==> src/rtl/arbiter_puf_pkg.sv <==
// rtl/arbiter_puf_pkg.sv - shared types, defaults and helpers for the arbiter-PUF engine
//
// Contents:
//   state_e            measurement FSM states
//   DEF_*              default parameter values for the engine
//   rotl()             rotate-left within a programmable width (width <= 64),
//                      used to give each chain its own challenge

package arbiter_puf_pkg;

    typedef enum logic [2:0] {
        ST_IDLE   = 3'd0,
        ST_ARM    = 3'd1,
        ST_FIRE   = 3'd2,
        ST_SAMPLE = 3'd3,
        ST_RESULT = 3'd4
    } state_e;

    localparam int DEF_CHAL_W   = 8;
    localparam int DEF_N_CH     = 8;
    localparam int DEF_VOTE_CNT = 5;
    localparam int DEF_SETTLE   = 4;

    // Rotates the low 'width' bits of 'value' left by 'amount'; upper bits read 0.
    function automatic logic [63:0] rotl(input logic [63:0] value, input int width,
                                         input int amount);
        logic [63:0] r;
        r = '0;
        for (int i = 0; i < 64; i++) begin
            if (i < width) begin
                r[6'((i + amount) % width)] = value[i];
            end
        end
        return r;
    endfunction

endpackage

==> src/rtl/arbiter_puf_engine_if.sv <==
// rtl/arbiter_puf_engine_if.sv - request/response handshake bundle of the arbiter-PUF engine
//
// Signals:
//   req_valid/req_ready/challenge      challenge request (master -> engine)
//   resp_valid/resp_ready/resp/stable  voted response   (engine -> master)
// Modports: master = requester (tile I/O wrapper), slave = engine.

interface arbiter_puf_engine_if #(
    parameter int CHAL_W = 8,
    parameter int N_CH   = 8
);
    logic              req_valid;
    logic              req_ready;
    logic [CHAL_W-1:0] challenge;
    logic              resp_valid;
    logic              resp_ready;
    logic [N_CH-1:0]   resp;
    logic [N_CH-1:0]   stable;

    modport master (
        output req_valid, challenge, resp_ready,
        input  req_ready, resp_valid, resp, stable
    );

    modport slave (
        input  req_valid, challenge, resp_ready,
        output req_ready, resp_valid, resp, stable
    );

endinterface

==> src/rtl/arbiter_puf_engine_puf_chain.sv <==
// rtl/arbiter_puf_engine_puf_chain.sv - one arbiter-PUF delay line with its arbiter flop
//
// Ports:
//   pulse      in  launch edge, fed into both paths of stage 0
//   challenge  in  CHAL_W, stage i swaps the two paths when challenge[i]=1
//   arb_q      out arbiter decision: 1 when the bottom path won the race;
//                  asynchronous to any system clock, must be synchronised

module puf_chain #(
    parameter int CHAL_W = 8
) (
    input  logic              pulse,
    input  logic [CHAL_W-1:0] challenge,
    output logic              arb_q
);

    // Each stage gets its own pair of named nets so the two race paths stay
    // physically distinct and survive optimisation.
    for (genvar i = 0; i < CHAL_W; i++) begin : g_stage
        (* keep = "true" *) logic top;
        (* keep = "true" *) logic bot;
        logic top_in;
        logic bot_in;

        if (i == 0) begin : g_first
            assign top_in = pulse;
            assign bot_in = pulse;
        end else begin : g_next
            assign top_in = g_stage[i-1].top;
            assign bot_in = g_stage[i-1].bot;
        end

        assign top = challenge[i] ? bot_in : top_in;
        assign bot = challenge[i] ? top_in : bot_in;
    end

    // The top path clocks the arbiter: bot already high means bot arrived first.
    always_ff @(posedge g_stage[CHAL_W-1].top) begin
        arb_q <= g_stage[CHAL_W-1].bot;
    end

endmodule

==> src/rtl/arbiter_puf_engine.sv <==
// rtl/arbiter_puf_engine.sv - multi-channel arbiter-PUF measurement engine with majority vote
//
// Ports:
//   clk, rst_n   system clock, synchronous active-low reset
//   ena          tile enable; low aborts a measurement in ARM/FIRE/SAMPLE
//   bus          slave side of arbiter_puf_engine_if (request / voted response)
//   busy         measurement in progress (ARM/FIRE/SAMPLE)
//   puf_pulse    launch pulse driven into all chains
//   dbg_en       quasi-static; 1 = vote on dbg_resp instead of the arbiters
//   dbg_resp     N_CH substitute arbiter values
//
// Each evaluation: ARM (pulse low, SETTLE cycles), FIRE (pulse high,
// SETTLE+2 cycles so the arbiters resolve and the 2-flop synchronisers
// settle), SAMPLE (1 cycle, accumulate votes). VOTE_CNT evaluations are
// followed by RESULT; its first cycle registers resp/stable and raises
// resp_valid, which then holds until resp_ready.

module arbiter_puf_engine
    import arbiter_puf_pkg::*;
#(
    parameter int CHAL_W   = DEF_CHAL_W,
    parameter int N_CH     = DEF_N_CH,
    parameter int VOTE_CNT = DEF_VOTE_CNT,
    parameter int SETTLE   = DEF_SETTLE
) (
    input  logic                 clk,
    input  logic                 rst_n,
    input  logic                 ena,
    arbiter_puf_engine_if.slave  bus,
    output logic                 busy,
    output logic                 puf_pulse,
    input  logic                 dbg_en,
    input  logic [N_CH-1:0]      dbg_resp
);

    localparam int VW = $clog2(VOTE_CNT + 1);
    localparam int TW = $clog2(SETTLE + 3);

    localparam logic [VW-1:0] VOTE_MAX  = VW'(VOTE_CNT);
    localparam logic [VW-1:0] VOTE_HALF = VW'(VOTE_CNT / 2);
    localparam logic [TW-1:0] ARM_LAST  = TW'(SETTLE - 1);
    localparam logic [TW-1:0] FIRE_LAST = TW'(SETTLE + 1);

    state_e            state_q;
    state_e            state_d;
    logic [TW-1:0]     tmr_q;
    logic [VW-1:0]     rep_q;
    logic [VW-1:0]     vote_q [N_CH];
    logic [CHAL_W-1:0] challenge_q;
    logic [N_CH-1:0]   arb_q;
    logic [N_CH-1:0]   sync1_q;
    logic [N_CH-1:0]   sync2_q;
    logic [N_CH-1:0]   sample_bits;
    logic [N_CH-1:0]   resp_q;
    logic [N_CH-1:0]   stable_q;
    logic [N_CH-1:0]   resp_d;
    logic [N_CH-1:0]   stable_d;
    logic              resp_valid_q;
    logic              req_fire;
    logic              resp_fire;
    logic              last_rep;

    // rst_n gating keeps req_ready low while reset is held.
    assign bus.req_ready  = (state_q == ST_IDLE) & ena & rst_n;
    assign bus.resp_valid = resp_valid_q;
    assign bus.resp       = resp_q;
    assign bus.stable     = stable_q;

    assign req_fire  = bus.req_valid & bus.req_ready;
    assign resp_fire = resp_valid_q & bus.resp_ready;
    assign last_rep  = (rep_q + VW'(1)) == VOTE_MAX;

    assign sample_bits = dbg_en ? dbg_resp : sync2_q;

    // Delay chains, channel k sees the challenge rotated left by k.
    for (genvar k = 0; k < N_CH; k++) begin : g_ch
        logic [CHAL_W-1:0] chal_k;

        assign chal_k = CHAL_W'(rotl(64'(challenge_q), CHAL_W, k % CHAL_W));

        puf_chain #(
            .CHAL_W (CHAL_W)
        ) u_chain (
            .pulse     (puf_pulse),
            .challenge (chal_k),
            .arb_q     (arb_q[k])
        );
    end

    // Next state and state-decoded outputs.
    always_comb begin
        state_d   = state_q;
        busy      = 1'b0;
        puf_pulse = 1'b0;
        case (state_q)
            ST_IDLE: begin
                if (req_fire) begin
                    state_d = ST_ARM;
                end
            end
            ST_ARM: begin
                busy = 1'b1;
                if (!ena) begin
                    state_d = ST_IDLE;
                end else if (tmr_q == ARM_LAST) begin
                    state_d = ST_FIRE;
                end
            end
            ST_FIRE: begin
                busy      = 1'b1;
                puf_pulse = 1'b1;
                if (!ena) begin
                    state_d = ST_IDLE;
                end else if (tmr_q == FIRE_LAST) begin
                    state_d = ST_SAMPLE;
                end
            end
            ST_SAMPLE: begin
                busy      = 1'b1;
                puf_pulse = 1'b1;
                if (!ena) begin
                    state_d = ST_IDLE;
                end else if (last_rep) begin
                    state_d = ST_RESULT;
                end else begin
                    state_d = ST_ARM;
                end
            end
            ST_RESULT: begin
                if (resp_fire) begin
                    state_d = ST_IDLE;
                end
            end
            default: begin
                state_d = ST_IDLE;
            end
        endcase
    end

    // Majority and unanimity from the finished vote counts.
    always_comb begin
        resp_d   = '0;
        stable_d = '0;
        for (int k = 0; k < N_CH; k++) begin
            resp_d[k]   = vote_q[k] > VOTE_HALF;
            stable_d[k] = (vote_q[k] == '0) | (vote_q[k] == VOTE_MAX);
        end
    end

    always_ff @(posedge clk) begin
        if (!rst_n) begin
            state_q      <= ST_IDLE;
            tmr_q        <= '0;
            rep_q        <= '0;
            challenge_q  <= '0;
            sync1_q      <= '0;
            sync2_q      <= '0;
            resp_q       <= '0;
            stable_q     <= '0;
            resp_valid_q <= 1'b0;
            for (int k = 0; k < N_CH; k++) begin
                vote_q[k] <= '0;
            end
        end else begin
            state_q <= state_d;
            sync1_q <= arb_q;
            sync2_q <= sync1_q;

            if (req_fire) begin
                challenge_q <= bus.challenge;
            end

            // Phase timer restarts on every state change.
            if ((state_d != state_q) || !busy) begin
                tmr_q <= '0;
            end else begin
                tmr_q <= tmr_q + TW'(1);
            end

            // Entering IDLE (completion or abort) always clears the votes.
            if (state_d == ST_IDLE) begin
                rep_q <= '0;
                for (int k = 0; k < N_CH; k++) begin
                    vote_q[k] <= '0;
                end
            end else if (state_q == ST_SAMPLE) begin
                rep_q <= rep_q + VW'(1);
                for (int k = 0; k < N_CH; k++) begin
                    vote_q[k] <= vote_q[k] + VW'(sample_bits[k]);
                end
            end

            if ((state_q == ST_RESULT) && !resp_valid_q) begin
                resp_valid_q <= 1'b1;
                resp_q       <= resp_d;
                stable_q     <= stable_d;
            end else if (resp_fire) begin
                resp_valid_q <= 1'b0;
            end
        end
    end

endmodule
==> src/flat_wrapper.sv <==
// flat-port wrapper written by rule: the top's interface ports become plain ports
module arbiter_puf_engine_flat import arbiter_puf_pkg::*;
#(
    parameter int CHAL_W   = DEF_CHAL_W,
    parameter int N_CH     = DEF_N_CH,
    parameter int VOTE_CNT = DEF_VOTE_CNT,
    parameter int SETTLE   = DEF_SETTLE
)
  (clk, rst_n, ena, busy, puf_pulse, dbg_en, dbg_resp, bus_req_valid, bus_challenge, bus_resp_ready, bus_req_ready, bus_resp_valid, bus_resp, bus_stable);
  arbiter_puf_engine_if #(.CHAL_W(CHAL_W), .N_CH(N_CH)) bus_i ();
  input  logic clk;
  input  logic rst_n;
  input  logic ena;
  output logic busy;
  output logic puf_pulse;
  input  logic dbg_en;
  input  logic [N_CH-1:0] dbg_resp;
  input wire logic [$bits(bus_i.req_valid)-1:0] bus_req_valid;
  input wire logic [$bits(bus_i.challenge)-1:0] bus_challenge;
  input wire logic [$bits(bus_i.resp_ready)-1:0] bus_resp_ready;
  output wire logic [$bits(bus_i.req_ready)-1:0] bus_req_ready;
  output wire logic [$bits(bus_i.resp_valid)-1:0] bus_resp_valid;
  output wire logic [$bits(bus_i.resp)-1:0] bus_resp;
  output wire logic [$bits(bus_i.stable)-1:0] bus_stable;
  assign bus_i.req_valid = bus_req_valid;
  assign bus_i.challenge = bus_challenge;
  assign bus_i.resp_ready = bus_resp_ready;
  assign bus_req_ready = bus_i.req_ready;
  assign bus_resp_valid = bus_i.resp_valid;
  assign bus_resp = bus_i.resp;
  assign bus_stable = bus_i.stable;
  arbiter_puf_engine #(.CHAL_W(CHAL_W), .N_CH(N_CH), .VOTE_CNT(VOTE_CNT), .SETTLE(SETTLE)) u_core (.clk(clk), .rst_n(rst_n), .ena(ena), .bus(bus_i), .busy(busy), .puf_pulse(puf_pulse), .dbg_en(dbg_en), .dbg_resp(dbg_resp));
endmodule
==> config.mk <==
export PLATFORM = ihp-sg13g2
export DESIGN_NAME = arbiter_puf_engine_flat
export DESIGN_NICKNAME = d
export VERILOG_FILES = /design/src/rtl/arbiter_puf_pkg.sv /design/src/rtl/arbiter_puf_engine_if.sv /design/src/rtl/arbiter_puf_engine_puf_chain.sv /design/src/rtl/arbiter_puf_engine.sv /design/src/flat_wrapper.sv
export SDC_FILE = /design/constraint.sdc
export NUM_CORES = 1
export LEC_CHECK = 0
export BUFFER_PORTS_ARGS = -buffer_cell sg13g2_buf_4
export CORE_ASPECT_RATIO = 1.1
export CORE_MARGIN = 24
export CORE_UTILIZATION = 55
export CTS_BUF_LIST = sg13g2_buf_8
export CTS_CLUSTER_DIAMETER = 100
export DETAILED_ROUTE_END_ITERATION = 8
export PLACE_DENSITY = 0.82
export SETUP_SLACK_MARGIN = 0.15
export SYNTH_ARGS = -nofsm -noshare
export SYNTH_HDL_FRONTEND = slang
export SYNTH_HIERARCHICAL = 1
export SYNTH_SLANG_ARGS = --single-unit
export TNS_END_PERCENT = 100
==> constraint.sdc <==
create_clock -name clk -period 3.6 [get_ports clk]
set_input_delay 0.54 -clock clk [delete_from_list [all_inputs] [get_ports clk]]
set_output_delay 0.54 -clock clk [all_outputs]
set_load 0.02 [all_outputs]
==> ihp-sg13g2_excerpts/config.mk <==
# From ihp-sg13g2/config.mk (excerpt)
# A value set with ?= is a default, which the design's own settings replace.
export DONT_USE_CELLS += \
sg13g2_lgcp_1 \
sg13g2_sighold \
sg13g2_slgcp_1 \
sg13g2_dfrbp_2
export MIN_ROUTING_LAYER    ?= Metal2
export MAX_ROUTING_LAYER    ?= Metal5
==> ihp-sg13g2_excerpts/tech.lef <==
# From ihp-sg13g2/lef/sg13g2_tech.lef (excerpt)
LAYER Metal1
  TYPE ROUTING ;
  DIRECTION HORIZONTAL ;
  PITCH 0.42 ;
  WIDTH 0.16 ;
END Metal1
LAYER Metal2
  TYPE ROUTING ;
  DIRECTION VERTICAL ;
  PITCH 0.48 ;
  WIDTH 0.20 ;
END Metal2
LAYER Metal3
  TYPE ROUTING ;
  DIRECTION HORIZONTAL ;
  PITCH 0.42 ;
  WIDTH 0.20 ;
END Metal3
LAYER Metal4
  TYPE ROUTING ;
  DIRECTION VERTICAL ;
  PITCH 0.48 ;
  WIDTH 0.20 ;
END Metal4
LAYER Metal5
  TYPE ROUTING ;
  DIRECTION HORIZONTAL ;
  PITCH 0.42 ;
  WIDTH 0.20 ;
END Metal5
# From ihp-sg13g2/lef/sg13g2_stdcell.lef (excerpt)
SITE CoreSite
  CLASS CORE ;
  SIZE 0.48 BY 3.78 ;
END CoreSite
==> ihp-sg13g2_excerpts/setRC.tcl <==
# From ihp-sg13g2/setRC.tcl (excerpt)
# kohm/um and pF/um, for estimates until the routed wires are extracted.
set_layer_rc -layer Metal2 -resistance 2.53519E-03 -capacitance 1.69121E-04
set_layer_rc -layer Metal3 -resistance 1.54329E-03 -capacitance 1.82832E-04
set_layer_rc -layer Metal4 -resistance 6.31424E-04 -capacitance 1.66454E-04
set_layer_rc -layer Metal5 -resistance 6.84051E-04 -capacitance 8.57431E-05
set_wire_rc -signal -resistance 2.07259E-03 -capacitance 1.73072E-04
set_wire_rc -clock -resistance 2.48603E-03 -capacitance 1.44812E-04
==> ihp-sg13g2_excerpts/cells.lib <==
/* An excerpt, not the whole library; the values are those that the flow read. Cells: for some kinds
   of gate, the type with the most instances after synthesis. The tables are samples, cut to their
   first index points. Everything else is left out. */
/* ihp-sg13g2/lib/sg13g2_stdcell_typ_1p20V_25C.lib */
library (sg13g2_stdcell_typ_1p20V_25C) {
  delay_model : table_lookup;
  capacitive_load_unit (1,pf);
  leakage_power_unit : "1pW";
  time_unit : "1ns";
  voltage_unit : "1V";
  input_threshold_pct_fall : 50;
  input_threshold_pct_rise : 50;
  nom_temperature : 25;
  nom_voltage : 1.2;
  output_threshold_pct_fall : 50;
  output_threshold_pct_rise : 50;
  slew_lower_threshold_pct_fall : 20;
  slew_lower_threshold_pct_rise : 20;
  slew_upper_threshold_pct_fall : 80;
  slew_upper_threshold_pct_rise : 80;
  operating_conditions (sg13g2_stdcell_typ_1p20V_25C) {
    process : 1;
    temperature : 25;
    voltage : 1.2;
  }
  power_lut_template (POWER_7x7ds1) {
    variable_1 : input_transition_time;
    variable_2 : total_output_net_capacitance;
  }
  power_lut_template (passive_POWER_7x1ds1) {
    variable_1 : input_transition_time;
  }
  cell (sg13g2_a21oi_1) {
    area : 9.072;
    cell_leakage_power : 114.477;
    pin (Y) {
      direction : "output";
      function : "!((A1*A2)+B1)";
    }
    pin (A1) {
      direction : "input";
      capacitance : 0.00301392;
    }
    pin (A2) {
      direction : "input";
      capacitance : 0.00304949;
    }
    pin (B1) {
      direction : "input";
      capacitance : 0.00287829;
    }
  }
  cell (sg13g2_buf_1) {
    area : 7.2576;
    cell_leakage_power : 110.317;
    pin (X) {
      direction : "output";
      function : "A";
      internal_power () {
        related_pin : "A";
        rise_power (POWER_7x7ds1) {
          index_1 ("0.0186, 0.0966");
          index_2 ("0.001, 0.0234, 0.039");
          values ( \
            "0.00571442, 0.00612442, 0.00611389", \
            "0.00544305, 0.00577911, 0.00585591" \
          );
        }
      }
    }
    pin (A) {
      direction : "input";
      capacitance : 0.00226339;
    }
  }
  cell (sg13g2_dfrbpq_1) {
    area : 48.9888;
    cell_leakage_power : 510.516;
    pin (Q) {
      direction : "output";
      function : "IQ";
    }
    pin (CLK) {
      direction : "input";
      capacitance : 0.00276968;
      internal_power () {
        rise_power (passive_POWER_7x1ds1) {
          index_1 ("0.0186, 0.0966, 0.174");
          values ( \
            "0.0110468, 0.0106605, 0.0106869" \
          );
        }
      }
    }
    pin (D) {
      direction : "input";
      capacitance : 0.00141962;
    }
    pin (RESET_B) {
      direction : "input";
      capacitance : 0.00508666;
    }
    ff (IQ,IQN) {
      clear : "RESET_B'";
      clocked_on : "CLK";
      next_state : "D";
    }
  }
}
Use of the excerpt's cells after synthesis
Cells by type: buf_1 (number 144, area 1045.1 um2); dfrbpq_1 (number 82, area 4017.1 um2); a21oi_1 (number 55, area 499.0 um2); types not in the excerpt (22) (number 247, area 2471.2 um2); all cells (number 528, area 8032.3 um2).

==> impl_metrics.yaml <==
status:
  status: "finished, violations left"
  violations: "max-fanout violations"
sta:
  worstMarginPinSlew_ns: 0.482
  setup_tns_ns: 0
  max_freq_mhz: 547
  untimed_endpoints: 8
  period_minus_slack_ns: 1.83
  hold_violations: 0
  max_slew_margin_pct: 80.8
  final-max-slew-violation-count: 0
  period_share_pct: 50.8
  rsz0062_at_grt: "no"
  setup_violations: 0
  unclocked_regs: 8
  drv_fanout: 1
  fin_worst_skew_ns: 0.00198
clock_network:
  cts_made_buffers: 17
  cts_setup_buffers: 0
  cts_hold_buf: 0
  cts_tree: "done"
  clk_pin_slew_ns: 0.03
  clk_latency_ns: 0.22
  htreeDepth: 4
  cts_buffer_depth: 2
  root_buffer: "buf_8"
  cts_resized: 0
final_layout:
  mostFrequentLayoutCells: "dfrbpq_1, tiehi, a21oi_1, nor2_1, nand2_1"
  fillers: 541
  final_cell_area_um2: 7890
  antennaDiodeCount: 0
  area_growth_pct: 22.1
  layout.nets: 511
  final_layout_size_suffix_gt1_share_pct: 10.4
routing:
  antenna_left: 0
  drc: 0
  avgViaCountPerCell: 5.08
  firstDrtPassIters: 4
  drt_iter0_markers: 124
  wl_mm: 9.27
  wl_per_cell_um: 18.5
  via_count: 2544
global_routing:
  grt_pass1_wl_mm: 15.7
  grt_remaining_overflow: 0
  grt_pass1_vias: 2687
  antenna_found_initial: 0
  grt_max_degree: 17
  grtUsageTotal_pct: 5.60
critical_path:
  reg2reg_slack_ns: 1.77
  critPathLaunchType: "flop"
  cp_max_fo: 8
  required_ns: 3.69
  timing_worst_setup_path_type: "reg2reg"
  endpoint_kind: "flop"
  crit_arrival_ns: 1.92
floorplanning:
  core_area_um2: 11300
  taps: 0
  die_y_um: 162
  die_w_um: 151
  die-area_um2: 24500
  start_util_pct: 57.2
  io_pins: 42
  rows: 29
synth:
  synth_cells: 365
  postSynthAreaPerCell_um2: 17.7
  ys_warn_count: 12
  syn_area_um2: 6470
pwr:
  p_per_area_nw_per_um2: 203
  vdd_ir_drop_max_mv: 1.59
  p_leak_uw: 0.257
worst_hold_path:
  hold_path_class: "reg2reg"
placement:
  port_buffers: 33
  gp_congestion: 0.466
  placed_area_um2: 7420
  dp_hpwl_mm: 7.43
job:
  cap_viol_max_count: 0
critical path, cell delays in order, from the launching register on:
cell	delay, ns
dfrbpq_1	0.26
nand2b_1	0.17
inv_2	0.08
o21ai_1	0.05
a21oi_1	0.08
a221oi_1	0.33
buf_1	0.25
buf_1	0.18
buf_1	0.20
a21oi_1	0.10
per-layer routing:
layer / global-route usage, % / wire (µm) / share of wire [%] / up-vias
Metal1: - / - / - / 1455
Metal2: 14.7 / 5080 / 55 / 1054
Metal3: 8.45 / 4020 / 43 / 35
Metal4: 0 / 169 / 1.8 / 0
Metal5: 0 / 0 / 0 / -
worst paths after layout:
check                                             startpoint                            endpoint  depth (start not counted)
worst max-delay path            u_core/state_q[2]$_SDFF_PN0_  u_core/vote_q[0][11]$_SDFFCE_PN0P_                          9
worst min-delay path            u_core/sync1_q[3]$_SDFF_PN0_        u_core/sync2_q[3]$_SDFF_PN0_                          1
worst max register to register  u_core/state_q[2]$_SDFF_PN0_  u_core/vote_q[0][11]$_SDFFCE_PN0P_                          9
worst min register to register  u_core/sync1_q[3]$_SDFF_PN0_        u_core/sync2_q[3]$_SDFF_PN0_                          1
flip-flops by register name, summed over array words and instances, names as in the netlist:
signal and flops:
u_core/vote_q 24, u_core/sync2_q 8, u_core/state_q 3, u_core/bus.stable 8, u_core/tmr_q 3, u_core/bus.resp_valid 1, u_core/rep_q 3, u_core/sync1_q 8
u_core/bus.resp 8, u_core/g_ch.u_chain/arb_q 8
layout make-up:
cell class | instances | area [µm²] | area share, %
Tie cell | 74 | 537 | 6.80
Inverter | 5 | 29.0 | 0.368
Timing Repair Buffer | 65 | 711 | 9.01
Clock inverter | 14 | 76.2 | 0.965
Sequential cell | 74 | 3630 | 45.9
Clock buffer | 17 | 401 | 5.08
Multi-Input combinational cell | 252 | 2510 | 31.9
stage by stage:
| step | hold WS, ns | std cells | power [µW] | utilization, % | worst slack [ns] |
|---|---|---|---|---|---|
| floorplan | 0.249 | 430 | 1040 | - | 2.19 |
| global placement | 0.251 | 470 | 1050 | 65.6 | 1.59 |
| detailed placement | 0.254 | 470 | 1050 | 65.6 | 1.56 |
| CTS | 0.253 | 501 | 1610 | 69.8 | 1.78 |
| global route | 0.265 | 501 | 1650 | 69.8 | 1.61 |
| finish | 0.260 | 501 | 1600 | 69.8 | 1.77 |
power by group:
group	switching [µW]	internal [µW]
combinational	32.6	17.5
sequential	0.765	995
clock	202	354
(Power assumes the default switching activity.)
